The PDK used here is IHP SG13G2 with a modified .lib file: the timing, capacitance and power values were changed, while the .lef, .gds and wire RC files are unchanged. All results below are for the modified .lib, and differ from what the original PDK gives.

## config.mk

```make
export PLATFORM = ihp-sg13g2
export DESIGN_NAME = acc_regfile_stk
export DESIGN_NICKNAME = d
export VERILOG_FILES = /design/src/rtl/acc_rf_pkg.sv /design/src/rtl/acc_regfile_stk_stack.sv /design/src/rtl/acc_regfile_stk.sv
export SDC_FILE = /design/constraint.sdc
export NUM_CORES = 1
export LEC_CHECK = 0
export BUFFER_PORTS_ARGS = -buffer_cell sg13g2_buf_2
export CORE_UTILIZATION = 30
export DETAILED_ROUTE_END_ITERATION = 16
export LIB_FILES = /design/modified/sg13g2_stdcell_typ_1p20V_25C.lib
export PLACE_DENSITY = 0.42
export SLEW_MARGIN = 5
export SYNTH_ARGS = -nofsm -noshare
export SYNTH_HDL_FRONTEND = slang
export SYNTH_HIERARCHICAL = 1
export SYNTH_SLANG_ARGS = --single-unit
```

## constraint.sdc

```tcl
create_clock -name clk -period 1.5 [get_ports clk]
set_input_delay 0.075 -clock clk [delete_from_list [all_inputs] [get_ports clk]]
set_output_delay 0.075 -clock clk [all_outputs]
set_load 0.01 [all_outputs]
```

## src/rtl/acc_rf_pkg.sv

```systemverilog
// acc_rf_pkg: shared definitions for the accumulator register file.
//   - default data width and register count
//   - acc_ctrl operating-mode encodings
package acc_rf_pkg;

  localparam int unsigned ACC_RF_DATA_W = 8;
  localparam int unsigned ACC_RF_NREGS  = 8;

  typedef enum logic [2:0] {
    NOP    = 3'b000,
    ACC_RS = 3'b001,
    ACC_UN = 3'b010,
    CMP    = 3'b011,
    JMP    = 3'b100,
    STM    = 3'b101,
    LDM    = 3'b110,
    LDR    = 3'b111
  } acc_ctrl_e;

endpackage

```

## src/rtl/acc_regfile_stk_stack.sv

```systemverilog
// acc_stack: LIFO of accumulator save slots.
//   clk, rst_n    : clock, asynchronous active-low reset
//   acc_i         : current accumulator value (stored on push / swap)
//   push_i, pop_i : push, pop; both together swap acc with the top slot
//   top_o         : value of the top slot (0 when empty)
//   pop_valid_o   : accumulator should load top_o on this edge
//   full_o/empty_o: stack pointer at DEPTH / at 0
//   err_o         : sticky overflow/underflow, cleared only by reset
module acc_stack #(
  parameter  int unsigned DATA_W = 8,
  parameter  int unsigned DEPTH  = 4,
  localparam int unsigned SPW    = $clog2(DEPTH + 1)
) (
  input  logic              clk,
  input  logic              rst_n,
  input  logic [DATA_W-1:0] acc_i,
  input  logic              push_i,
  input  logic              pop_i,
  output logic [DATA_W-1:0] top_o,
  output logic              pop_valid_o,
  output logic              full_o,
  output logic              empty_o,
  output logic              err_o
);

  logic [DATA_W-1:0] slot_q [DEPTH];
  logic [DATA_W-1:0] slot_d [DEPTH];
  logic [SPW-1:0]    sp_q, sp_d;
  logic              err_q, err_d;

  assign full_o  = (sp_q == SPW'(DEPTH));
  assign empty_o = (sp_q == '0);
  assign err_o   = err_q;

  // Top slot is slot_q[sp-1]; decoded by compare to keep index widths exact.
  always_comb begin
    top_o = '0;
    for (int unsigned i = 0; i < DEPTH; i++) begin
      if (sp_q == SPW'(i + 1)) top_o = slot_q[i];
    end
  end

  always_comb begin
    slot_d      = slot_q;
    sp_d        = sp_q;
    err_d       = err_q;
    pop_valid_o = 1'b0;
    if (push_i && !pop_i) begin
      if (full_o) begin
        err_d = 1'b1;
      end else begin
        for (int unsigned i = 0; i < DEPTH; i++) begin
          if (sp_q == SPW'(i)) slot_d[i] = acc_i;
        end
        sp_d = sp_q + SPW'(1);
      end
    end else if (pop_i && !push_i) begin
      if (empty_o) begin
        err_d = 1'b1;
      end else begin
        sp_d        = sp_q - SPW'(1);
        pop_valid_o = 1'b1;
      end
    end else if (push_i && pop_i) begin
      // Swap: top slot takes acc, acc takes old top, sp unchanged.
      if (empty_o) begin
        err_d = 1'b1;
      end else begin
        for (int unsigned i = 0; i < DEPTH; i++) begin
          if (sp_q == SPW'(i + 1)) slot_d[i] = acc_i;
        end
        pop_valid_o = 1'b1;
      end
    end
  end

  always_ff @(posedge clk or negedge rst_n) begin
    if (!rst_n) begin
      slot_q <= '{default: '0};
      sp_q   <= '0;
      err_q  <= 1'b0;
    end else begin
      slot_q <= slot_d;
      sp_q   <= sp_d;
      err_q  <= err_d;
    end
  end

endmodule

```

## src/rtl/acc_regfile_stk.sv

```systemverilog
// acc_regfile_stk: general register file (r0 reads 0) plus accumulator
// with a hardware save/restore stack.
//   clk, rst_n      : clock, asynchronous active-low reset
//   wen, acc_ctrl   : write enable and operating mode
//   ra1, ra2        : read addresses (ra1 is also the LDR write address)
//   wd3             : write data for rf (LDR) or acc (other modes)
//   acc_push/pop    : accumulator stack push / pop (both = swap)
//   rd1, rd2        : combinational read data per mode
//   acc_q           : current accumulator
//   stk_full/empty/err : stack flags
module acc_regfile_stk
  import acc_rf_pkg::*;
#(
  parameter  int unsigned DATA_W      = ACC_RF_DATA_W,
  parameter  int unsigned NREGS       = ACC_RF_NREGS,
  parameter  int unsigned STACK_DEPTH = 4,
  localparam int unsigned AW          = $clog2(NREGS)
) (
  input  logic              clk,
  input  logic              rst_n,
  input  logic              wen,
  input  logic [2:0]        acc_ctrl,
  input  logic [AW-1:0]     ra1,
  input  logic [AW-1:0]     ra2,
  input  logic [DATA_W-1:0] wd3,
  input  logic              acc_push,
  input  logic              acc_pop,
  output logic [DATA_W-1:0] rd1,
  output logic [DATA_W-1:0] rd2,
  output logic [DATA_W-1:0] acc_q,
  output logic              stk_full,
  output logic              stk_empty,
  output logic              stk_err
);

  acc_ctrl_e         mode;
  logic [DATA_W-1:0] rf_q [NREGS];
  logic [DATA_W-1:0] rf_d [NREGS];
  logic [DATA_W-1:0] acc_d;
  logic [DATA_W-1:0] stk_top;
  logic              stk_pop_valid;
  logic [DATA_W-1:0] rf1, rf2;

  assign mode = acc_ctrl_e'(acc_ctrl);

  acc_stack #(
    .DATA_W (DATA_W),
    .DEPTH  (STACK_DEPTH)
  ) u_stack (
    .clk         (clk),
    .rst_n       (rst_n),
    .acc_i       (acc_q),
    .push_i      (acc_push),
    .pop_i       (acc_pop),
    .top_o       (stk_top),
    .pop_valid_o (stk_pop_valid),
    .full_o      (stk_full),
    .empty_o     (stk_empty),
    .err_o       (stk_err)
  );

  always_comb begin
    rf_d = rf_q;
    if (wen && (mode == LDR) && (ra1 != '0)) rf_d[ra1] = wd3;
  end

  // An explicit accumulator write wins over a pop/swap load.
  always_comb begin
    acc_d = acc_q;
    if (stk_pop_valid)        acc_d = stk_top;
    if (wen && (mode != LDR)) acc_d = wd3;
  end

  always_comb begin
    rf1 = (ra1 == '0) ? '0 : rf_q[ra1];
    rf2 = (ra2 == '0) ? '0 : rf_q[ra2];
    rd1 = '0;
    rd2 = '0;
    case (mode)
      ACC_RS: begin
        rd1 = acc_q;
        rd2 = rf2;
      end
      ACC_UN, STM: rd2 = acc_q;
      CMP, JMP: begin
        rd1 = rf1;
        rd2 = rf2;
      end
      default: ;
    endcase
  end

  always_ff @(posedge clk or negedge rst_n) begin
    if (!rst_n) begin
      rf_q  <= '{default: '0};
      acc_q <= '0;
    end else begin
      rf_q  <= rf_d;
      acc_q <= acc_d;
    end
  end

endmodule

```

## ihp-sg13g2_excerpts/config.mk

```make
# Excerpt of ihp-sg13g2/config.mk
# A value set with ?= is a default, which the design's own settings replace.
export DONT_USE_CELLS += \
sg13g2_lgcp_1 \
sg13g2_sighold \
sg13g2_slgcp_1 \
sg13g2_dfrbp_2
export IO_PLACER_V ?= Metal2
export IO_PLACER_H ?= Metal3
export CORE_MARGIN ?= 17.5
export PLACE_DENSITY ?= 0.65
export MIN_ROUTING_LAYER    ?= Metal2
export MAX_ROUTING_LAYER    ?= Metal5
```

## ihp-sg13g2_excerpts/tech.lef

```lef
# Excerpt of ihp-sg13g2/lef/sg13g2_tech.lef
LAYER Metal1
  TYPE ROUTING ;
  DIRECTION HORIZONTAL ;
  PITCH 0.42 ;
  WIDTH 0.16 ;
END Metal1
LAYER Metal2
  TYPE ROUTING ;
  DIRECTION VERTICAL ;
  PITCH 0.48 ;
  WIDTH 0.20 ;
END Metal2
LAYER Metal3
  TYPE ROUTING ;
  DIRECTION HORIZONTAL ;
  PITCH 0.42 ;
  WIDTH 0.20 ;
END Metal3
LAYER Metal4
  TYPE ROUTING ;
  DIRECTION VERTICAL ;
  PITCH 0.48 ;
  WIDTH 0.20 ;
END Metal4
LAYER Metal5
  TYPE ROUTING ;
  DIRECTION HORIZONTAL ;
  PITCH 0.42 ;
  WIDTH 0.20 ;
END Metal5
# Excerpt of ihp-sg13g2/lef/sg13g2_stdcell.lef
SITE CoreSite
  CLASS CORE ;
  SIZE 0.48 BY 3.78 ;
END CoreSite
```

## ihp-sg13g2_excerpts/setRC.tcl

```tcl
# Excerpt of ihp-sg13g2/setRC.tcl
# Resistance in kohm and capacitance in pF, per um of wire. Final timing uses extracted values instead.
set_layer_rc -layer Metal2 -resistance 2.53519E-03 -capacitance 1.69121E-04
set_layer_rc -layer Metal3 -resistance 1.54329E-03 -capacitance 1.82832E-04
set_layer_rc -layer Metal4 -resistance 6.31424E-04 -capacitance 1.66454E-04
set_layer_rc -layer Metal5 -resistance 6.84051E-04 -capacitance 8.57431E-05
set_wire_rc -signal -resistance 2.07259E-03 -capacitance 1.73072E-04
set_wire_rc -clock -resistance 2.48603E-03 -capacitance 1.44812E-04
```

## ihp-sg13g2_excerpts/modified/cells.lib

```liberty
/* modified .lib (not the original values) */
/* An excerpt, not the whole library; the values are the modified ones that the flow read. It holds,
   for a selection of cell families, the type with the most instances after synthesis of the first
   run. It also covers part of the worst setup path after synthesis of the first run. Delay tables
   are given for some arcs of that path, cut to the rows and columns near its slews and loads. Where
   several tables fit an arc's edges, the slowest sets its delay; tables that set no delay on this
   path are left out. Further tables are examples, with their first few index points only. Other
   cells, attributes and tables are omitted. */
/* /design/modified/sg13g2_stdcell_typ_1p20V_25C.lib (modified) */
library (sg13g2_stdcell_typ_1p20V_25C) {
  delay_model : table_lookup;
  capacitive_load_unit (1,pf);
  leakage_power_unit : "1pW";
  time_unit : "1ns";
  voltage_unit : "1V";
  nom_voltage : 1.2;
  power_lut_template (POWER_7x7ds1) {
    variable_1 : input_transition_time;
    variable_2 : total_output_net_capacitance;
  }
  lu_table_template (TIMING_DELAY_7x7ds1) {
    variable_1 : input_net_transition;
    variable_2 : total_output_net_capacitance;
  }
  power_lut_template (passive_POWER_7x1ds1) {
    variable_1 : input_transition_time;
  }
  cell (sg13g2_a21oi_1) {
    area : 9.072;
    pin (Y) {
      direction : "output";
      function : "!((A1*A2)+B1)";
      timing () {
        related_pin : "B1";
        timing_sense : negative_unate;
        timing_type : combinational;
        when : "(A1 * !A2)";
        cell_fall (TIMING_DELAY_7x7ds1) {
          index_1 ("0.0186, 0.0966");
          index_2 ("0.001, 0.0234");
          values ( \
            "0.0155828, 0.0520472", \
            "0.0308339, 0.0843661" \
          );
        }
      }
    }
    pin (A1) {
      direction : "input";
      capacitance : 0.00403865;
      rise_capacitance : 0.00400113;
      fall_capacitance : 0.00407617;
    }
    pin (A2) {
      direction : "input";
      capacitance : 0.00408632;
      rise_capacitance : 0.0041484;
      fall_capacitance : 0.00402423;
    }
    pin (B1) {
      direction : "input";
      capacitance : 0.00385691;
      rise_capacitance : 0.00395139;
      fall_capacitance : 0.00376244;
    }
  }
  cell (sg13g2_a22oi_1) {
    area : 10.8486;
    cell_leakage_power : 172.193;
    pin (Y) {
      direction : "output";
      function : "!((A1*A2)+(B1*B2))";
    }
    pin (A1) {
      direction : "input";
      capacitance : 0.00415884;
      rise_capacitance : 0.00412796;
      fall_capacitance : 0.00418971;
    }
    pin (A2) {
      direction : "input";
      capacitance : 0.00414822;
      rise_capacitance : 0.00421706;
      fall_capacitance : 0.0040794;
    }
    pin (B1) {
      direction : "input";
      capacitance : 0.00407075;
      rise_capacitance : 0.00425457;
      fall_capacitance : 0.00388694;
    }
    pin (B2) {
      direction : "input";
      capacitance : 0.00404062;
      rise_capacitance : 0.00412558;
      fall_capacitance : 0.00395568;
    }
  }
  cell (sg13g2_and2_1) {
    area : 9.072;
    cell_leakage_power : 176.141;
    pin (X) {
      direction : "output";
      function : "(A*B)";
      timing () {
        related_pin : "A";
        timing_sense : positive_unate;
        timing_type : combinational;
        cell_rise (TIMING_DELAY_7x7ds1) {
          index_1 ("0.0186, 0.0966, 0.174");
          index_2 ("0.001, 0.0234");
          values ( \
            "0.0841978, 0.171554", \
            "0.125079, 0.213671", \
            "0.151906, 0.241548" \
          );
        }
      }
    }
    pin (A) {
      direction : "input";
      capacitance : 0.00244086;
      rise_capacitance : 0.0024426;
      fall_capacitance : 0.00243911;
    }
    pin (B) {
      direction : "input";
      capacitance : 0.00243468;
      rise_capacitance : 0.00248592;
      fall_capacitance : 0.00238343;
    }
  }
  cell (sg13g2_buf_1) {
    area : 7.2576;
    cell_leakage_power : 75.0156;
    pin (X) {
      direction : "output";
      function : "A";
    }
    pin (A) {
      direction : "input";
      capacitance : 0.00239919;
      rise_capacitance : 0.00243029;
      fall_capacitance : 0.00236809;
    }
  }
  cell (sg13g2_buf_2) {
    area : 9.072;
    pin (X) {
      direction : "output";
      function : "A";
      timing () {
        related_pin : "A";
        timing_sense : positive_unate;
        timing_type : combinational;
        cell_fall (TIMING_DELAY_7x7ds1) {
          index_1 ("0.0186, 0.0966, 0.174");
          index_2 ("0.001, 0.0468, 0.078");
          values ( \
            "0.0451753, 0.0907003, 0.116702", \
            "0.0720232, 0.11851, 0.144575", \
            "0.0896747, 0.137571, 0.163749" \
          );
        }
      }
    }
    pin (A) {
      direction : "input";
      capacitance : 0.00277642;
      rise_capacitance : 0.00282278;
      fall_capacitance : 0.00273005;
    }
  }
  cell (sg13g2_dfrbpq_1) {
    area : 48.9888;
    cell_leakage_power : 704.512;
    pin (Q) {
      direction : "output";
      function : "IQ";
      timing () {
        related_pin : "CLK";
        timing_sense : non_unate;
        timing_type : rising_edge;
        cell_fall (TIMING_DELAY_7x7ds1) {
          index_1 ("0.0186, 0.0966");
          index_2 ("0.001, 0.0234, 0.039");
          values ( \
            "0.106457, 0.144291, 0.168174", \
            "0.132407, 0.170329, 0.194306" \
          );
        }
      }
    }
    pin (CLK) {
      direction : "input";
      capacitance : 0.0034898;
      rise_capacitance : 0.00374138;
      fall_capacitance : 0.00319628;
      internal_power () {
        rise_power (passive_POWER_7x1ds1) {
          index_1 ("0.0186, 0.0966");
          values ( \
            "0.00938978, 0.00906142" \
          );
        }
      }
    }
    pin (D) {
      direction : "input";
      capacitance : 0.00178872;
      rise_capacitance : 0.00177601;
      fall_capacitance : 0.00180145;
    }
    pin (RESET_B) {
      direction : "input";
      capacitance : 0.00640919;
      rise_capacitance : 0.0064217;
      fall_capacitance : 0.00639876;
    }
    ff (IQ,IQN) {
      clear : "RESET_B'";
      clocked_on : "CLK";
      next_state : "D";
    }
  }
  cell (sg13g2_inv_1) {
    area : 5.4432;
    cell_leakage_power : 66.1534;
    pin (Y) {
      direction : "output";
      function : "!(A)";
      timing () {
        related_pin : "A";
        timing_sense : negative_unate;
        timing_type : combinational;
        cell_rise (TIMING_DELAY_7x7ds1) {
          index_1 ("0.0186, 0.0966");
          index_2 ("0.001, 0.0234");
          values ( \
            "0.0168631, 0.0696155", \
            "0.0326634, 0.104451" \
          );
        }
      }
    }
    pin (A) {
      direction : "input";
      capacitance : 0.00338359;
      rise_capacitance : 0.00344466;
      fall_capacitance : 0.00332254;
    }
  }
  cell (sg13g2_mux2_1) {
    area : 18.144;
    cell_leakage_power : 337.484;
    pin (X) {
      direction : "output";
      function : "(!S*A0)+(S*A1)";
      timing () {
        related_pin : "A0";
        timing_sense : positive_unate;
        timing_type : combinational;
        cell_rise (TIMING_DELAY_7x7ds1) {
          index_1 ("0.0186, 0.0966");
          index_2 ("0.001, 0.0234");
          values ( \
            "0.0847611, 0.160528", \
            "0.122863, 0.198986" \
          );
        }
      }
      internal_power () {
        related_pin : "S";
        rise_power (POWER_7x7ds1) {
          index_1 ("0.0186, 0.0966");
          index_2 ("0.001, 0.0234");
          values ( \
            "0.00707988, 0.00737675", \
            "0.00700864, 0.00729045" \
          );
        }
      }
    }
    pin (A0) {
      direction : "input";
      capacitance : 0.00297519;
      rise_capacitance : 0.00302062;
      fall_capacitance : 0.00292975;
    }
    pin (A1) {
      direction : "input";
      capacitance : 0.00308653;
      rise_capacitance : 0.00313178;
      fall_capacitance : 0.00304128;
    }
    pin (S) {
      direction : "input";
      capacitance : 0.00540383;
      rise_capacitance : 0.00545335;
      fall_capacitance : 0.00535431;
    }
  }
  cell (sg13g2_nand2_1) {
    area : 7.2576;
    cell_leakage_power : 117.806;
    pin (Y) {
      direction : "output";
      function : "!(A*B)";
      timing () {
        related_pin : "A";
        timing_sense : negative_unate;
        timing_type : combinational;
        cell_rise (TIMING_DELAY_7x7ds1) {
          index_1 ("0.0186, 0.0966");
          index_2 ("0.001, 0.0234, 0.039");
          values ( \
            "0.0272616, 0.104232, 0.156115", \
            "0.0524467, 0.155416, 0.209149" \
          );
        }
      }
      internal_power () {
        related_pin : "B";
        rise_power (POWER_7x7ds1) {
          index_1 ("0.0186, 0.0966, 0.174");
          index_2 ("0.001, 0.0234, 0.039");
          values ( \
            "0.00193733, 0.00208386, 0.00205935", \
            "0.00178582, 0.00194866, 0.00195382", \
            "0.00190137, 0.00188742, 0.00192427" \
          );
        }
      }
    }
    pin (A) {
      direction : "input";
      capacitance : 0.00277049;
      rise_capacitance : 0.00281053;
      fall_capacitance : 0.00273045;
    }
    pin (B) {
      direction : "input";
      capacitance : 0.002859;
      rise_capacitance : 0.00297219;
      fall_capacitance : 0.00274579;
    }
  }
  cell (sg13g2_nor2b_1) {
    area : 9.072;
    cell_leakage_power : 171.941;
    pin (Y) {
      direction : "output";
      function : "!(A+!B_N)";
    }
    pin (A) {
      direction : "input";
      capacitance : 0.00277731;
      rise_capacitance : 0.00284751;
      fall_capacitance : 0.0027071;
    }
    pin (B_N) {
      direction : "input";
      capacitance : 0.00215263;
      rise_capacitance : 0.00218132;
      fall_capacitance : 0.00212395;
    }
  }
  cell (sg13g2_nor3_1) {
    area : 9.072;
    pin (Y) {
      direction : "output";
      function : "!(A+B+C)";
      timing () {
        related_pin : "B";
        timing_sense : negative_unate;
        timing_type : combinational;
        cell_rise (TIMING_DELAY_7x7ds1) {
          index_1 ("0.0186, 0.0966");
          index_2 ("0.001, 0.0234");
          values ( \
            "0.0499302, 0.189115", \
            "0.067538, 0.209226" \
          );
        }
      }
    }
    pin (A) {
      direction : "input";
      capacitance : 0.00286043;
      rise_capacitance : 0.00282162;
      fall_capacitance : 0.00289923;
    }
    pin (B) {
      direction : "input";
      capacitance : 0.00287115;
      rise_capacitance : 0.00286202;
      fall_capacitance : 0.00288029;
    }
    pin (C) {
      direction : "input";
      capacitance : 0.00275382;
      rise_capacitance : 0.00282737;
      fall_capacitance : 0.00268027;
    }
  }
  cell (sg13g2_o21ai_1) {
    area : 9.072;
    cell_leakage_power : 158.3;
    pin (Y) {
      direction : "output";
      function : "!((A1+A2)*B1)";
      timing () {
        related_pin : "A1";
        timing_sense : negative_unate;
        timing_type : combinational;
        cell_rise (TIMING_DELAY_7x7ds1) {
          index_1 ("0.0186, 0.0966, 0.174");
          index_2 ("0.001, 0.0234, 0.039");
          values ( \
            "0.0528048, 0.176665, 0.261477", \
            "0.0753252, 0.202265, 0.287301", \
            "0.0899684, 0.224174, 0.309521" \
          );
        }
      }
    }
    pin (A1) {
      direction : "input";
      capacitance : 0.00397843;
      rise_capacitance : 0.00408773;
      fall_capacitance : 0.00386913;
    }
    pin (A2) {
      direction : "input";
      capacitance : 0.00394191;
      rise_capacitance : 0.0041625;
      fall_capacitance : 0.00372132;
    }
    pin (B1) {
      direction : "input";
      capacitance : 0.00378736;
      rise_capacitance : 0.00389355;
      fall_capacitance : 0.00368118;
    }
  }
  cell (sg13g2_or3_1) {
    area : 12.7008;
    cell_leakage_power : 147.527;
    pin (X) {
      direction : "output";
      function : "(A+B+C)";
      timing () {
        related_pin : "A";
        timing_sense : positive_unate;
        timing_type : combinational;
        cell_rise (TIMING_DELAY_7x7ds1) {
          index_1 ("0.0186, 0.0966, 0.174");
          index_2 ("0.001, 0.0234");
          values ( \
            "0.0464806, 0.0951818", \
            "0.0759182, 0.124903", \
            "0.0959321, 0.145704" \
          );
        }
      }
    }
    pin (A) {
      direction : "input";
      capacitance : 0.00259423;
      rise_capacitance : 0.00260481;
      fall_capacitance : 0.00258366;
    }
    pin (B) {
      direction : "input";
      capacitance : 0.00252763;
      rise_capacitance : 0.00256438;
      fall_capacitance : 0.00249088;
    }
    pin (C) {
      direction : "input";
      capacitance : 0.00240308;
      rise_capacitance : 0.00249939;
      fall_capacitance : 0.00230678;
    }
  }
  cell (sg13g2_xnor2_1) {
    area : 14.5152;
    cell_leakage_power : 138.285;
    pin (Y) {
      direction : "output";
      function : "!(A^B)";
      timing () {
        related_pin : "A";
        timing_sense : non_unate;
        timing_type : combinational;
        cell_rise (TIMING_DELAY_7x7ds1) {
          index_1 ("0.0186, 0.0966");
          index_2 ("0.001, 0.0234");
          values ( \
            "0.0571159, 0.195736", \
            "0.0860347, 0.229512" \
          );
        }
      }
    }
    pin (A) {
      direction : "input";
      capacitance : 0.00579044;
      rise_capacitance : 0.00582463;
      fall_capacitance : 0.00575626;
    }
    pin (B) {
      direction : "input";
      capacitance : 0.00524096;
      rise_capacitance : 0.0052629;
      fall_capacitance : 0.00521902;
    }
  }
}
```

(results with the modified .lib)
# Word-level counts from Yosys, hierarchy flattened
# Cells that the tools add are included.
# op_classes
n_addsub	2
multipliers	0
div	0
magnitude_cmp	3
eq_ne	19
shifts	0
muxes	42
bitwise_logic	2
reduce_logical	30
# op_table
cell	n
$mux 32	5
$mux 8	18
$bwmux 64	1
$bmux 8 s3	2
$pmux 8 s2	2
$demux 8 s3	1
$reduce_and 6->1	4
$reduce_bool 2->1	7
$eq 3x2->1 const B	4
$eq 3x3->1 const B	4
$mux 3	4
$ne 2x2->1 const B	5
$logic_not 3->1	3
$mux 1	9
$ge 4x4->1 const B	2
$not 3->4	2
$logic_and 1x1->1	7
$eq 3x1->1 const B	2
$ne 2x1->1 const B	3
$reduce_bool 3->1	2
$lt 4x1->1 const B	1
$reduce_or 2->1	2
$add 3x1->3 const B	1
$ne 3x3->1 const B	1
5 further kinds	6
# totals
ff_bits	108
latch_bits	0
ramBits	0
mem_bits_ro	0
elab_cells	113
mem_count	0

# Depth between registers and ports, before layout
# Gate-level depths: netlist of the first run.
# depth
ltp_word	7
mapped_depth	9

# Cells and area by module
# Netlist of the first run, hierarchy kept.
# by_module_without_submodules
mod	n_inst	cells_each	area_each_um2
acc_regfile_stk	1	390	6918.0
acc_stack	1	149	3252.8

# Worst setup path before layout of the first run
# Ideal clock, no wire load.
# synth_path
kind	register -> register
startpoint	reg u_stack.sp_q[1]
endpoint	reg acc_q[5]
arrival_ns	0.826
t_required_ns	1.418
slack_ns	0.592
path_stages_with_launch	10
path_buffers	4
path_cell_list	dfrbpq_1 -> buf_2 -> buf_1 -> nor3_1 -> nor2b_1 -> buf_1 -> buf_1 -> nor2b_1 -> a21oi_1 -> a21oi_1
# synth_between
word_cells_on_any_way	16
cone_classes	eq/ne: 4; mux: 10; reduce/logical: 2
# synth_rtl
item	line	rtl
start: declaration	acc_regfile_stk_stack.sv:28	logic [SPW-1:0] sp_q, sp_d;
start signal: assignment	acc_regfile_stk_stack.sv:84	sp_q <= sp_d;
$logic_not 3->1 *	acc_regfile_stk_stack.sv:32	assign empty_o = (sp_q == '0);
net stk_empty	acc_regfile_stk.sv:32	output logic stk_empty,
$mux 1 *	acc_regfile_stk_stack.sv:58, acc_regfile_stk_stack.sv:66	
$mux 1	acc_regfile_stk_stack.sv:64	end else if (push_i && pop_i) begin
$mux 1 *	acc_regfile_stk_stack.sv:57	end else if (pop_i && !push_i) begin
$mux 1 *	acc_regfile_stk_stack.sv:48	if (push_i && !pop_i) begin
net stk_pop_valid	acc_regfile_stk.sv:41	logic stk_pop_valid;
$reduce_bool 2->1 (no line) *	-	
end signal: assignment	acc_regfile_stk.sv:96	acc_q <= '0;
end signal: assignment	acc_regfile_stk.sv:99	acc_q <= acc_d;
end: declaration	acc_regfile_stk.sv:30	output logic [DATA_W-1:0] acc_q,
# The timed path passes the listed nets; every way through them passes the cells marked *. The select of a mux whose other input is x is not followed.
# A chain may end at the register's enable or synchronous reset.

# Final worst setup path of the first run
# layout_path
startpoint	reg u_stack.sp_q[1]
endpoint	reg u_stack/slot_q[13] (netlist bit)
# layout_between
elab_chain_len	3
word_cells_on_any_way	9
cone_classes	eq/ne: 6; reduce/logical: 3
# layout_lines
item	line	rtl
$eq 3x2->1, or another cell as far along	acc_regfile_stk_stack.sv:53	if (sp_q == SPW'(i)) slot_d[i] = acc_i;
$ne 2x2->1 (no line), or another cell as far along	-	
$reduce_and 6->1 (no line) *	-	
end signal: assignment	acc_regfile_stk_stack.sv:83	slot_q <= slot_d;
end: declaration	acc_regfile_stk_stack.sv:26	logic [DATA_W-1:0] slot_q [DEPTH];
# Mark *: on every way between the ends. The rest lies on a longest branch, timed or not.

# The excerpt's cells in the synthesized netlist of the first run
# synth_cell_usage
cell_type	n	total_area_um2
mux2_1	123	2231.7
dfrbpq_1	100	4898.9
nand2_1	44	319.3
buf_1	33	239.5
o21ai_1	32	290.3
nor2b_1	31	281.2
a22oi_1	20	217.0
a21oi_1	20	181.4
or3_1	9	114.3
buf_2	6	54.4
and2_1	5	45.4
nor3_1	4	36.3
inv_1	4	21.8
xnor2_1	2	29.0
types not in the excerpt (12)	106	1210.2
total	539	10170.8

# Slew, load and delay along the worst setup path after synthesis of the first run
# Ideal clock, no wire load.
# synth_launch
kind	register -> register
launch_clock_arrival_ns	0.0000
# synth_path_arcs
cell_type	arc	edge_in_out	input_slew_ns	output_load_pF	cell_delay_ns
dfrbpq_1	CLK to Q	rise to fall	0.0000	0.0060	0.1088
buf_2	A to X	fall to fall	0.0200	0.0364	0.0808
buf_1	A to X	fall to fall	0.0495	0.0370	0.1124
nor3_1	B to Y	fall to rise	0.0891	0.0171	0.1673
nor2b_1	A to Y	rise to fall	0.1744	0.0024	0.0424
buf_1	A to X	fall to fall	0.0297	0.0186	0.0747
buf_1	A to X	fall to fall	0.0488	0.0377	0.1133
nor2b_1	A to Y	fall to rise	0.0906	0.0040	0.0528
a21oi_1	B1 to Y	rise to fall	0.0454	0.0040	0.0266
a21oi_1	A2 to Y	fall to rise	0.0387	0.0018	0.0468
# synth_capture
arrival_ns	0.8258
t_required_ns	1.4178
slack_ns	0.5920

(results with the modified .lib)
==> impl_results.md, run 1 <==
- Status: finished, violations left
- Failing checks: fanout limit
- Root buffer cell: buf_8
- Initial DRC count: 164
- DRT antenna net count: 0
- Finished Cell Area: 11300 um2
- R2r endpoint: u_stack/slot_q[13]
- Largest stage delay, worst path: 250 ps
- Slew Limit Headroom: 0.799
- Total negative slack: 0 ps
- Leakage: 1080 nW
- Die area: 48000 um2
- Startpoint type of the worst setup path: flop
- Remaining DRCs: 0
- Vias: 4208
- Syn nets: 561
- DP Area: 10500 um2
- Nets: 635
- CTS H-tree lvls: 4
- DRT Pass-1 Iters: 4
- Die height: 219 um
- Max-cap violations: 0
- Metal3 WL post-DR: 10.0 mm
- Worst path top cell family by delay: buffers and inverters
- CP max FO: 8
- RSZ-0062 raised after global routing: no
- Worst r2r src: u_stack/sp_q[1]
- Highest clock rate: 863 MHz
- Routed wl Metal4: 490 um
- Final period util: 0.772
- Setup Buffers After CTS: 0
- Starting density of the core: 0.305
- Syn_area_per_cell: 18.9 um2
- First-pass GRT wire length: 32.8 mm
- Share of post-route cells with drive strength above 1: 0.114
- Vias/cell: 6.75
- Overall routing resource usage: 0.0621
- # resized after CTS: 0
- GRT overflow: 0
- Vias in the first global route: 4415
- Count of final max-slew check failures: 0
- R2R setup slack: 340 ps
- Area grow syn2layout: 11.1%
- Tap Cells: 0
- Cell depth of the worst flop-to-flop path: 5
- Slowest library cell on the worst path: nand4_1
- Total Routed Length: 21.9 mm
- Fin crit period: 1160 ps
- Max clock buf depth: 2
- I/O Pins: 49
- Post-DP HPWL: 17.2 mm
- Fin. Hold Viols: 0
- RePlAce Congestion: 0.485
- Final setup vio count: 0
- Max-fanout violation count: 1
- Worst-Skew Late Latency: 220 ps
- CTS tree: built
- Pwr Density: 714 nW/um2
- Gate Count Post-Synth: 539
- WP data required: 1630 ps
- Row count: 48
- Antenna Diode Count: 0
- Clock-pin slew on the worst setup and hold paths: 20 ps
- Antenna violations before repair: 0
- Ys Warns: 4
- Pwr Total: 8.07 mW
- Buf+Inv Stages, Crit Path: 3
- Sequential element share of the synthesized area: 0.482
- Buffers on Ports: 48
- WL per Instance: 35.1 um
- Synth Cell Area: 10200 um2
- Hold-fix buffer count after cts: 0
- Crit path kind: reg2reg
- Largest net degree at the start of global routing: 17
- Die width: 219 um
- Post-synth cell types: 26
- Critical Path, Cell by Cell: buf_1, buf_1, nand4_1, buf_1, mux2_1
- Most common cell on crit path: buf_1
- CP Capture Type: flop
- Worst endpoint data arrival time: 1290 ps
- Synth Register Bits: 100
- VDD IR-drop max: 0.00754 V
- Worst Tran Pin Value: 504 ps
- Num CTS Buffers: 17
- Worst min path class: in2async
- Core Box Area: 33400 um2
- Hold WS: 38.6 ps
- Num Clock Sinks: 100
- CP startpoint: u_stack/sp_q[1]
- WL Metal2: 11.4 mm
- Clock Skew: 1.93 ps
[worst reg2reg max path, stage delays in order (launching register included)]
cell and delay (ps):
dfrbpq_1 170, buf_1 130, buf_1 190, nand4_1 250, buf_1 170, mux2_1 180
[area by class of cell]
cell class                      count  area, um2
Timing Repair Buffer              108        880
Multi-Input combinational cell    382       4690
Clock inverter                     12       65.3
Clock buffer                       17        749
Sequential cell                   100       4900
Inverter                            4       21.8
Fill cell                        2143      22100
[cell families after synthesis]
kind of cell    count (synthesis)  synth area share
buf+inv                        57            0.0576
xor+xnor                        2           0.00285
flops                         100             0.482
simple gates                  167             0.145
compound gates                 90            0.0932
mux                           123             0.219
[cell usage after synthesis]
cell type	count	area share
mux2_1	123	0.22
dfrbpq_1	100	0.48
nand2_1	44	0.031
buf_1	33	0.024
o21ai_1	32	0.029
nor2b_1	31	0.028
nand2b_1	26	0.023
a21oi_1	20	0.018
a22oi_1	20	0.021
nand3_1	18	0.016
a221oi_1	17	0.024
nor2_1	16	0.011
buf_4	9	0.013
nand4_1	9	0.0096
or3_1	9	0.011
buf_2	6	0.0054
and2_1	5	0.0045
buf_8	4	0.0093
inv_1	4	0.0021
nor3_1	4	0.0036
and4_1	3	0.0043
xnor2_1	2	0.0029
a21o_1	1	0.0012
and2_2	1	0.0011
and3_1	1	0.0012
buf_16	1	0.0045
[through the flow]
stage	cells	setup slack [ps]	util
final	623	342	0.339
after global routing	623	232	0.339
after CTS	623	325	0.339
after detailed placement	594	329	0.314
after global placement	594	329	0.314
after floorplan	539	592	-
[sequential cells by signal, summed over array words and instances (netlist names)]
register	cells
acc_q	8
u_stack/slot_q	32
u_stack/err_o	1
rf_q	56
u_stack/sp_q	3
[report_power, final]
part | internal [mW] | switching (mW) | total, mW
Clock | 1.35 | 0.927 | 2.28
Sequential | 3.90 | 0.394 | 4.29
Combinational | 0.700 | 0.804 | 1.50
Total | 5.95 | 2.13 | 8.07
[per-layer routing]
layer   global-route usage  vias up  part of all wire
Metal3               0.104       69              0.46
Metal5                   0        -                 0
Metal2               0.149     1977              0.52
Metal4                   0        0             0.022
Metal1                   -     2162                 -
[worst max path at each step]
stage	endpoint	slack [ps]	cells past startpoint
after floorplan	acc_q[5]	590	9
after CTS	u_stack/slot_q[13]	320	5
after global routing	u_stack/slot_q[13]	230	5
final	u_stack/slot_q[13]	340	5
after global placement	u_stack/slot_q[13]	330	5
after detailed placement	rf_q[28]	330	5
[layout by cell type, fill, tap and decap left out, types with 17 or more instances in the layout]
cell type | Yosys | layout
mux2_1 | 123 | 123
dfrbpq_1 | 100 | 100
buf_1 | 33 | 55
buf_2 | 6 | 53
nand2_1 | 44 | 44
o21ai_1 | 32 | 32
nor2b_1 | 31 | 31
nand2b_1 | 26 | 26
a22oi_1 | 20 | 20
a21oi_1 | 20 | 20
nand3_1 | 18 | 18
a221oi_1 | 17 | 17
Power figures use the tool's default switching activity.
==> inputs of run 2 (changes only) <==
clock period = 1.1 ns   (was 1.5 ns; I/O delays follow)
(results with the modified .lib)
==> impl_results.md, run 2 (same netlist as run 1, synthesis figures left out) <==
- First-pass GRT wire length: 34.6 mm (+5.5%)
- Hold WS: 19.4 ps (-19.2 ps)
- Leakage: 1070 nW (-0.89%)
- Max reg flops: 56 (unchanged)
- Final setup vio count: 0 (unchanged)
- DP Area: 10800 um2 (+2.5%)
- Die area: 48000 um2 (unchanged)
- Slew Limit Headroom: 0.820 (+0.0207)
- Final period util: 0.884 (+0.111)
- Vias in the first global route: 4702 (+6.5%)
- Overall routing resource usage: 0.0652 (+0.00306)
- Num CTS Buffers: 17 (unchanged)
- Clock Skew: 1.24 ps (-0.694 ps)
- # resized after CTS: 0 (unchanged)
- Antenna violations before repair: 0 (unchanged)
- Hold-fix buffer count after cts: 0 (unchanged)
- I/O Pins: 49 (unchanged)
- Count of final max-slew check failures: 0 (unchanged)
- Worst Tran Pin Value: 452 ps (-51.8 ps)
- Metal3 WL post-DR: 10.5 mm (+5.0%)
- Finished Layout Cells: 645 (+3.5%)
- Most common cell on crit path: buf_1
- Slowest library cell on the worst path: nand4_1
- DRT Pass-1 Iters: 4 (unchanged)
- Critical Path, Cell by Cell: buf_1, buf_8, nand4_1, buf_1, mux2_1
- Startpoint type of the worst setup path: flop
- Largest regs: rf_q: 56 flops, u_stack/slot_q: 32 flops, acc_q: 8 flops
- Max-fanout violation count: 1 (unchanged)
- Largest stage delay, worst path: 180 ps (-70 ps)
- Vias: 4362 (+3.7%)
- Initial DRC count: 262 (+60%)
- Nets: 657 (+3.5%)
- Worst-Skew Late Latency: 220 ps (about the same)
- CTS H-tree lvls: 4 (unchanged)
- Total negative slack: 0 ps (unchanged)
- Crit path kind: reg2reg
- Remaining DRCs: 0 (unchanged)
- Setup Buffers After CTS: 0 (unchanged)
- Setup WS pre-CTS: 29.8 ps (-299 ps)
- Root buffer cell: buf_8
- Final WS setup: 128 ps (-213 ps)
- Row count: 48 (unchanged)
- Die height: 219 um (unchanged)
- Max-cap violations: 0 (unchanged)
- Area grow syn2layout: 13.7%
- Fin. Hold Viols: 0 (unchanged)
- Die width: 219 um (unchanged)
- Core Box Area: 33400 um2 (unchanged)
- Status: finished, violations left
- Vias/cell: 6.76 (+0.12%)
- Failing checks: fanout limit
- Fillers: 2140 (-0.14%)
- Pwr Density: 959 nW/um2 (+34%)
- # placed instances: 616 (+3.7%)
- Tap Cells: 0 (unchanged)
- Finished Cell Area: 11600 um2 (+2.3%)
- WL Metal2: 12.0 mm (+5.4%)
- GRT overflow: 0 (unchanged)
- Commonest non-fill, non-tap cell in the layout: mux2_1
- WP data required: 1240 ps (-390 ps)
- Num Clock Sinks: 100 (unchanged)
- Share of post-route cells with drive strength above 1: 0.132 (+0.0178)
- CTS tree: built
- Total Routed Length: 23.1 mm (+5.4%)
- Max clock buf depth: 2 (unchanged)
- Routed wl Metal4: 553 um (+13%)
- Post-DP HPWL: 18.0 mm (+4.4%)
- Starting density of the core: 0.305 (unchanged)
- Fin crit period: 972 ps (-187 ps)
- WL per Instance: 35.8 um (+1.8%)
- Worst endpoint data arrival time: 1110 ps (-180 ps)
- Highest clock rate: 1030 MHz (+19%)
- VDD IR-drop max: 0.0124 V (+64%)
- Top sig layer: Metal4
- Antenna Diode Count: 0 (unchanged)
- CP max FO: 8 (unchanged)
- Largest Register: rf_q
- Clock-pin slew on the worst setup and hold paths: 20 ps (about the same)
- Largest net degree at the start of global routing: 17 (unchanged)
- Buffers on Ports: 48 (unchanged)
- RePlAce Congestion: 0.489 (+0.89%)
- CP Capture Type: flop
- Most frequent cells in the layout: mux2_1, dfrbpq_1, buf_1
- RSZ-0062 raised after global routing: no
- Worst min path class: in2reg
- DRT antenna net count: 0 (unchanged)
## run 2: layer usage
layer	global-route usage	vias to the layer above
Metal5	0	-
Metal4	0.00211	0
Metal3	0.107	93
Metal2	0.157	2062
Metal1	-	2207
## run 2: area by class of cell
class	instances	area, um2	share of cell area
clock inverter	12	65.3	0.00565
multi-input combinational	382	4690	0.405
inverter	4	21.8	0.00188
sequential	100	4900	0.424
clock buffer	17	749	0.0648
timing repair buffer	130	1140	0.0990
## run 2: power by group
group | internal, mW | switching [mW] | total, mW
logic | 1.01 | 1.14 | 2.15
clock network | 1.84 | 1.26 | 3.11
registers | 5.31 | 0.520 | 5.83
## run 2: final timing paths
path | from | to | slack (ps) | cells after the start
setup / recovery | u_stack/sp_q[1] | u_stack/slot_q[10] | 130 | 5
min in group asynchronous | rst_n | rf_q[9] | 40 | 1
hold reg to reg | u_stack/err_o | u_stack/err_o | 230 | 1
hold / removal | wd3[0] | acc_q[0] | 20 | 3
setup reg to reg | u_stack/sp_q[1] | u_stack/slot_q[10] | 130 | 5
max in group asynchronous | rst_n | u_stack/slot_q[1] | 700 | 3
## run 2: through the flow
| step | total power, mW | utilization |
|---|---|---|
| 2_1_floorplan | 7.27 | - |
| 4_1_cts | 11.2 | 0.347 |
| 3_5_place_dp | 8.04 | 0.322 |
| 6_report | 11.1 | 0.347 |
| 5_1_grt | 11.7 | 0.347 |
| 3_3_place_gp | 8.02 | 0.322 |
## run 2: critical path, delay by kind of cell (launching register included)
kind	cells	cell delay (ps)
buffers and inverters	3	350
flip-flops	1	170
multiplexers	1	180
AND/OR/NAND/NOR	1	180
==> inputs of run 3 (changes only) <==
CORE_UTILIZATION = 60   (was 30)
PLACE_DENSITY = 0.78   (was 0.42)
SYNTH_HIERARCHICAL = unset   (was 1)
(results with the modified .lib)
==> impl_results.md, run 3 <==
- GRT overflow: 0 (unchanged)
- Leakage: 367 nW (-66%)
- Hold WS: 8.20 ps (-11.2 ps)
- Num Clock Sinks: 100 (unchanged)
- WP data required: 1260 ps (+20 ps)
- CTS H-tree lvls: 4 (unchanged)
- I/O Pins: 49 (unchanged)
- Synth Flop Type: dfrbpq_1
- Yosys top cell by area: dfrbpq_1
- Slew Limit Headroom: 0.878 (+0.0582)
- Worst Tran Pin Value: 306 ps (-146 ps)
- Clock-pin slew on the worst setup and hold paths: 30 ps (about the same)
- Worst endpoint data arrival time: 1190 ps (+80 ps)
- Fillers: 783 (-63%)
- CP startpoint: u_stack.sp_q[0]
- Num CTS Buffers: 17 (unchanged)
- Max reg flops: 56 (unchanged)
- DRT antenna net count: 0 (unchanged)
- Tap Cells: 0 (unchanged)
- Area grow syn2layout: 8.53%
- Failing checks: fanout limit
- Syn nets: 599 (+6.8%)
- Worst min path class: in2reg
- Pwr Density: 865 nW/um2 (-9.8%)
- Count leader, synth: mux2_1
- Count of final max-slew check failures: 0 (unchanged)
- Most instantiated cells after synthesis: mux2_1, dfrbpq_1, nand2_1, o21ai_1, buf_1
- CP Capture Type: flop
- Synth Register Bits: 100 (unchanged)
- Synth Cell Area: 10400 um2 (+1.9%)
- Most frequent cells in the layout: mux2_1, dfrbpq_1, buf_1
- Fin. Hold Viols: 0 (unchanged)
- Yosys top cell area share: 0.473 (-0.00896)
- Root buffer cell: buf_4
- Largest net degree at the start of global routing: 17 (unchanged)
- Die height: 166 um (-24%)
- Nets: 674 (+2.6%)
- Core Box Area: 16800 um2 (-50%)
- VDD IR-drop max: 0.00981 V (-21%)
- Max clock buf depth: 2 (unchanged)
- WL per Instance: 29.9 um (-16%)
- Max-cap violations: 0 (unchanged)
- Antenna violations before repair: 0 (unchanged)
- Gate Count Post-Synth: 577 (+7.1%)
- Share of post-route cells with drive strength above 1: 0.121 (-0.0109)
- Vias in the first global route: 4607 (-2.0%)
- DRT Pass-1 Iters: 4 (unchanged)
- Startpoint type of the worst setup path: flop
- Vias: 4519 (+3.6%)
- Worst r2r src: u_stack.sp_q[0]
- Final Util: 0.668 (+0.321)
- Initial DRC count: 255 (-2.7%)
- Synth top area cells: dfrbpq_1, mux2_1, o21ai_1
- Status: finished, violations left
- # resized after CTS: 0 (unchanged)
- Buffers on Ports: 48 (unchanged)
- Hold Crit Start: wd3[7]
- Clock Skew: 4.45 ps (+3.22 ps)
- Final setup vio count: 0 (unchanged)
- Largest regs: rf_q: 56 flops, u_stack.slot_q: 32 flops, acc_q: 8 flops
- Routed wl Metal4: 845 um (+53%)
- Sequential element share of the synthesized area: 0.473 (-0.00896)
- Vias/cell: 6.83 (+0.94%)
- RSZ-0062 raised after global routing: no
- Row count: 34 (-29%)
- Antenna Diode Count: 0 (unchanged)
- CP max FO: 8 (unchanged)
- Die area: 27700 um2 (-42%)
- Commonest non-fill, non-tap cell in the layout: mux2_1
- Post-synth cell types: 31 (+19%)
- CTS tree: built
- Setup Buffers After CTS: 0 (unchanged)
- First-pass GRT wire length: 31.6 mm (-8.6%)
- RePlAce Congestion: 0.509 (+4.0%)
- Worst-Skew Late Latency: 250 ps (+30 ps)
- Total negative slack: 0 ps (unchanged)
- Hold-fix buffer count after cts: 2 (+2)
- Fin crit period: 1020 ps (+51.8 ps)
- Syn_area_per_cell: 18.0 um2 (-4.8%)
- Largest Register: rf_q
- WL Metal2: 10.6 mm (-12%)
- Final period util: 0.931 (+0.0471)
- Crit path kind: reg2reg
- Total Routed Length: 19.8 mm (-14%)
- Max-fanout violation count: 1 (unchanged)
- Highest clock rate: 977 MHz (-5.1%)
- Overall routing resource usage: 0.0986 (+0.0334)
- Die width: 166 um (-24%)
- Metal3 WL post-DR: 8.34 mm (-21%)
- Remaining DRCs: 0 (unchanged)
- Post-DP HPWL: 15.5 mm (-14%)
- Starting density of the core: 0.615 (+0.310)
- Ys Warns: 1 (-3)
[run 3: cell count changes after synthesis, moves of 9 or more]
cell      before  now
o21ai_1       32   57
a21oi_1       20    2
buf_1         33   50
nand2_1       44   60
mux2_1       123  110
a22oi_1       20    8
a221oi_1      17   27
nor2_1        16    7
[run 3: layout make-up]
cell class / count / area (um2) / share of cell area
Sequential cell: 100 / 4900 / 0.436
Multi-Input combinational cell: 399 / 4780 / 0.425
Timing Repair Buffer: 124 / 1050 / 0.0934
Clock buffer: 17 / 392 / 0.0348
Clock inverter: 12 / 65.3 / 0.00581
Inverter: 10 / 56.2 / 0.00500
[run 3: worst max-delay path, cell delays in order, from the launching register on]
cell	delay, ps
dfrbpq_1	190
nor2b_2	140
mux2_1	120
and3_1	160
buf_2	130
mux2_1	210
[run 3: per-stage QoR]
stage	instance area (um2)	worst slack, ps	std cells	power, mW
6_report	11200	76.3	662	9.73
2_1_floorplan	10400	198	577	7.09
3_5_place_dp	10800	41.6	631	7.76
5_1_grt	11200	2.76	662	10.2
4_1_cts	11200	81.6	662	9.75
3_3_place_gp	10800	83.2	631	7.65
[run 3: final timing paths]
kind / end / slack, ps / cells after the start
min in group asynchronous: rf_q[26] / 260 / 2
max in group asynchronous: rf_q[47] / 460 / 4
worst min-delay path: acc_q[7] / 8 / 3
worst max-delay path: u_stack.slot_q[18] / 80 / 5
worst max register to register: u_stack.slot_q[18] / 80 / 5
worst min register to register: u_stack.err_o / 200 / 1
[run 3: cell families after synthesis]
logic type             synth area share
AO/OA/AOI/OAI                     0.102
buffers and inverters            0.0657
multiplexers                      0.193
XOR/XNOR                        0.00280
AND/OR/NAND/NOR                   0.165
flip-flops                        0.473
[run 3: routing by layer]
layer	up-vias	global-route usage	share of wire
Metal3	148	0.145	0.42
Metal1	2263	-	-
Metal5	-	0	0
Metal4	0	0.00196	0.043
Metal2	2108	0.262	0.54
[run 3: power breakdown]
part | switching [mW] | total (mW) | internal (mW)
clock network | 1.03 | 1.98 | 0.942
registers | 0.527 | 5.80 | 5.27
logic | 1.08 | 1.95 | 0.877
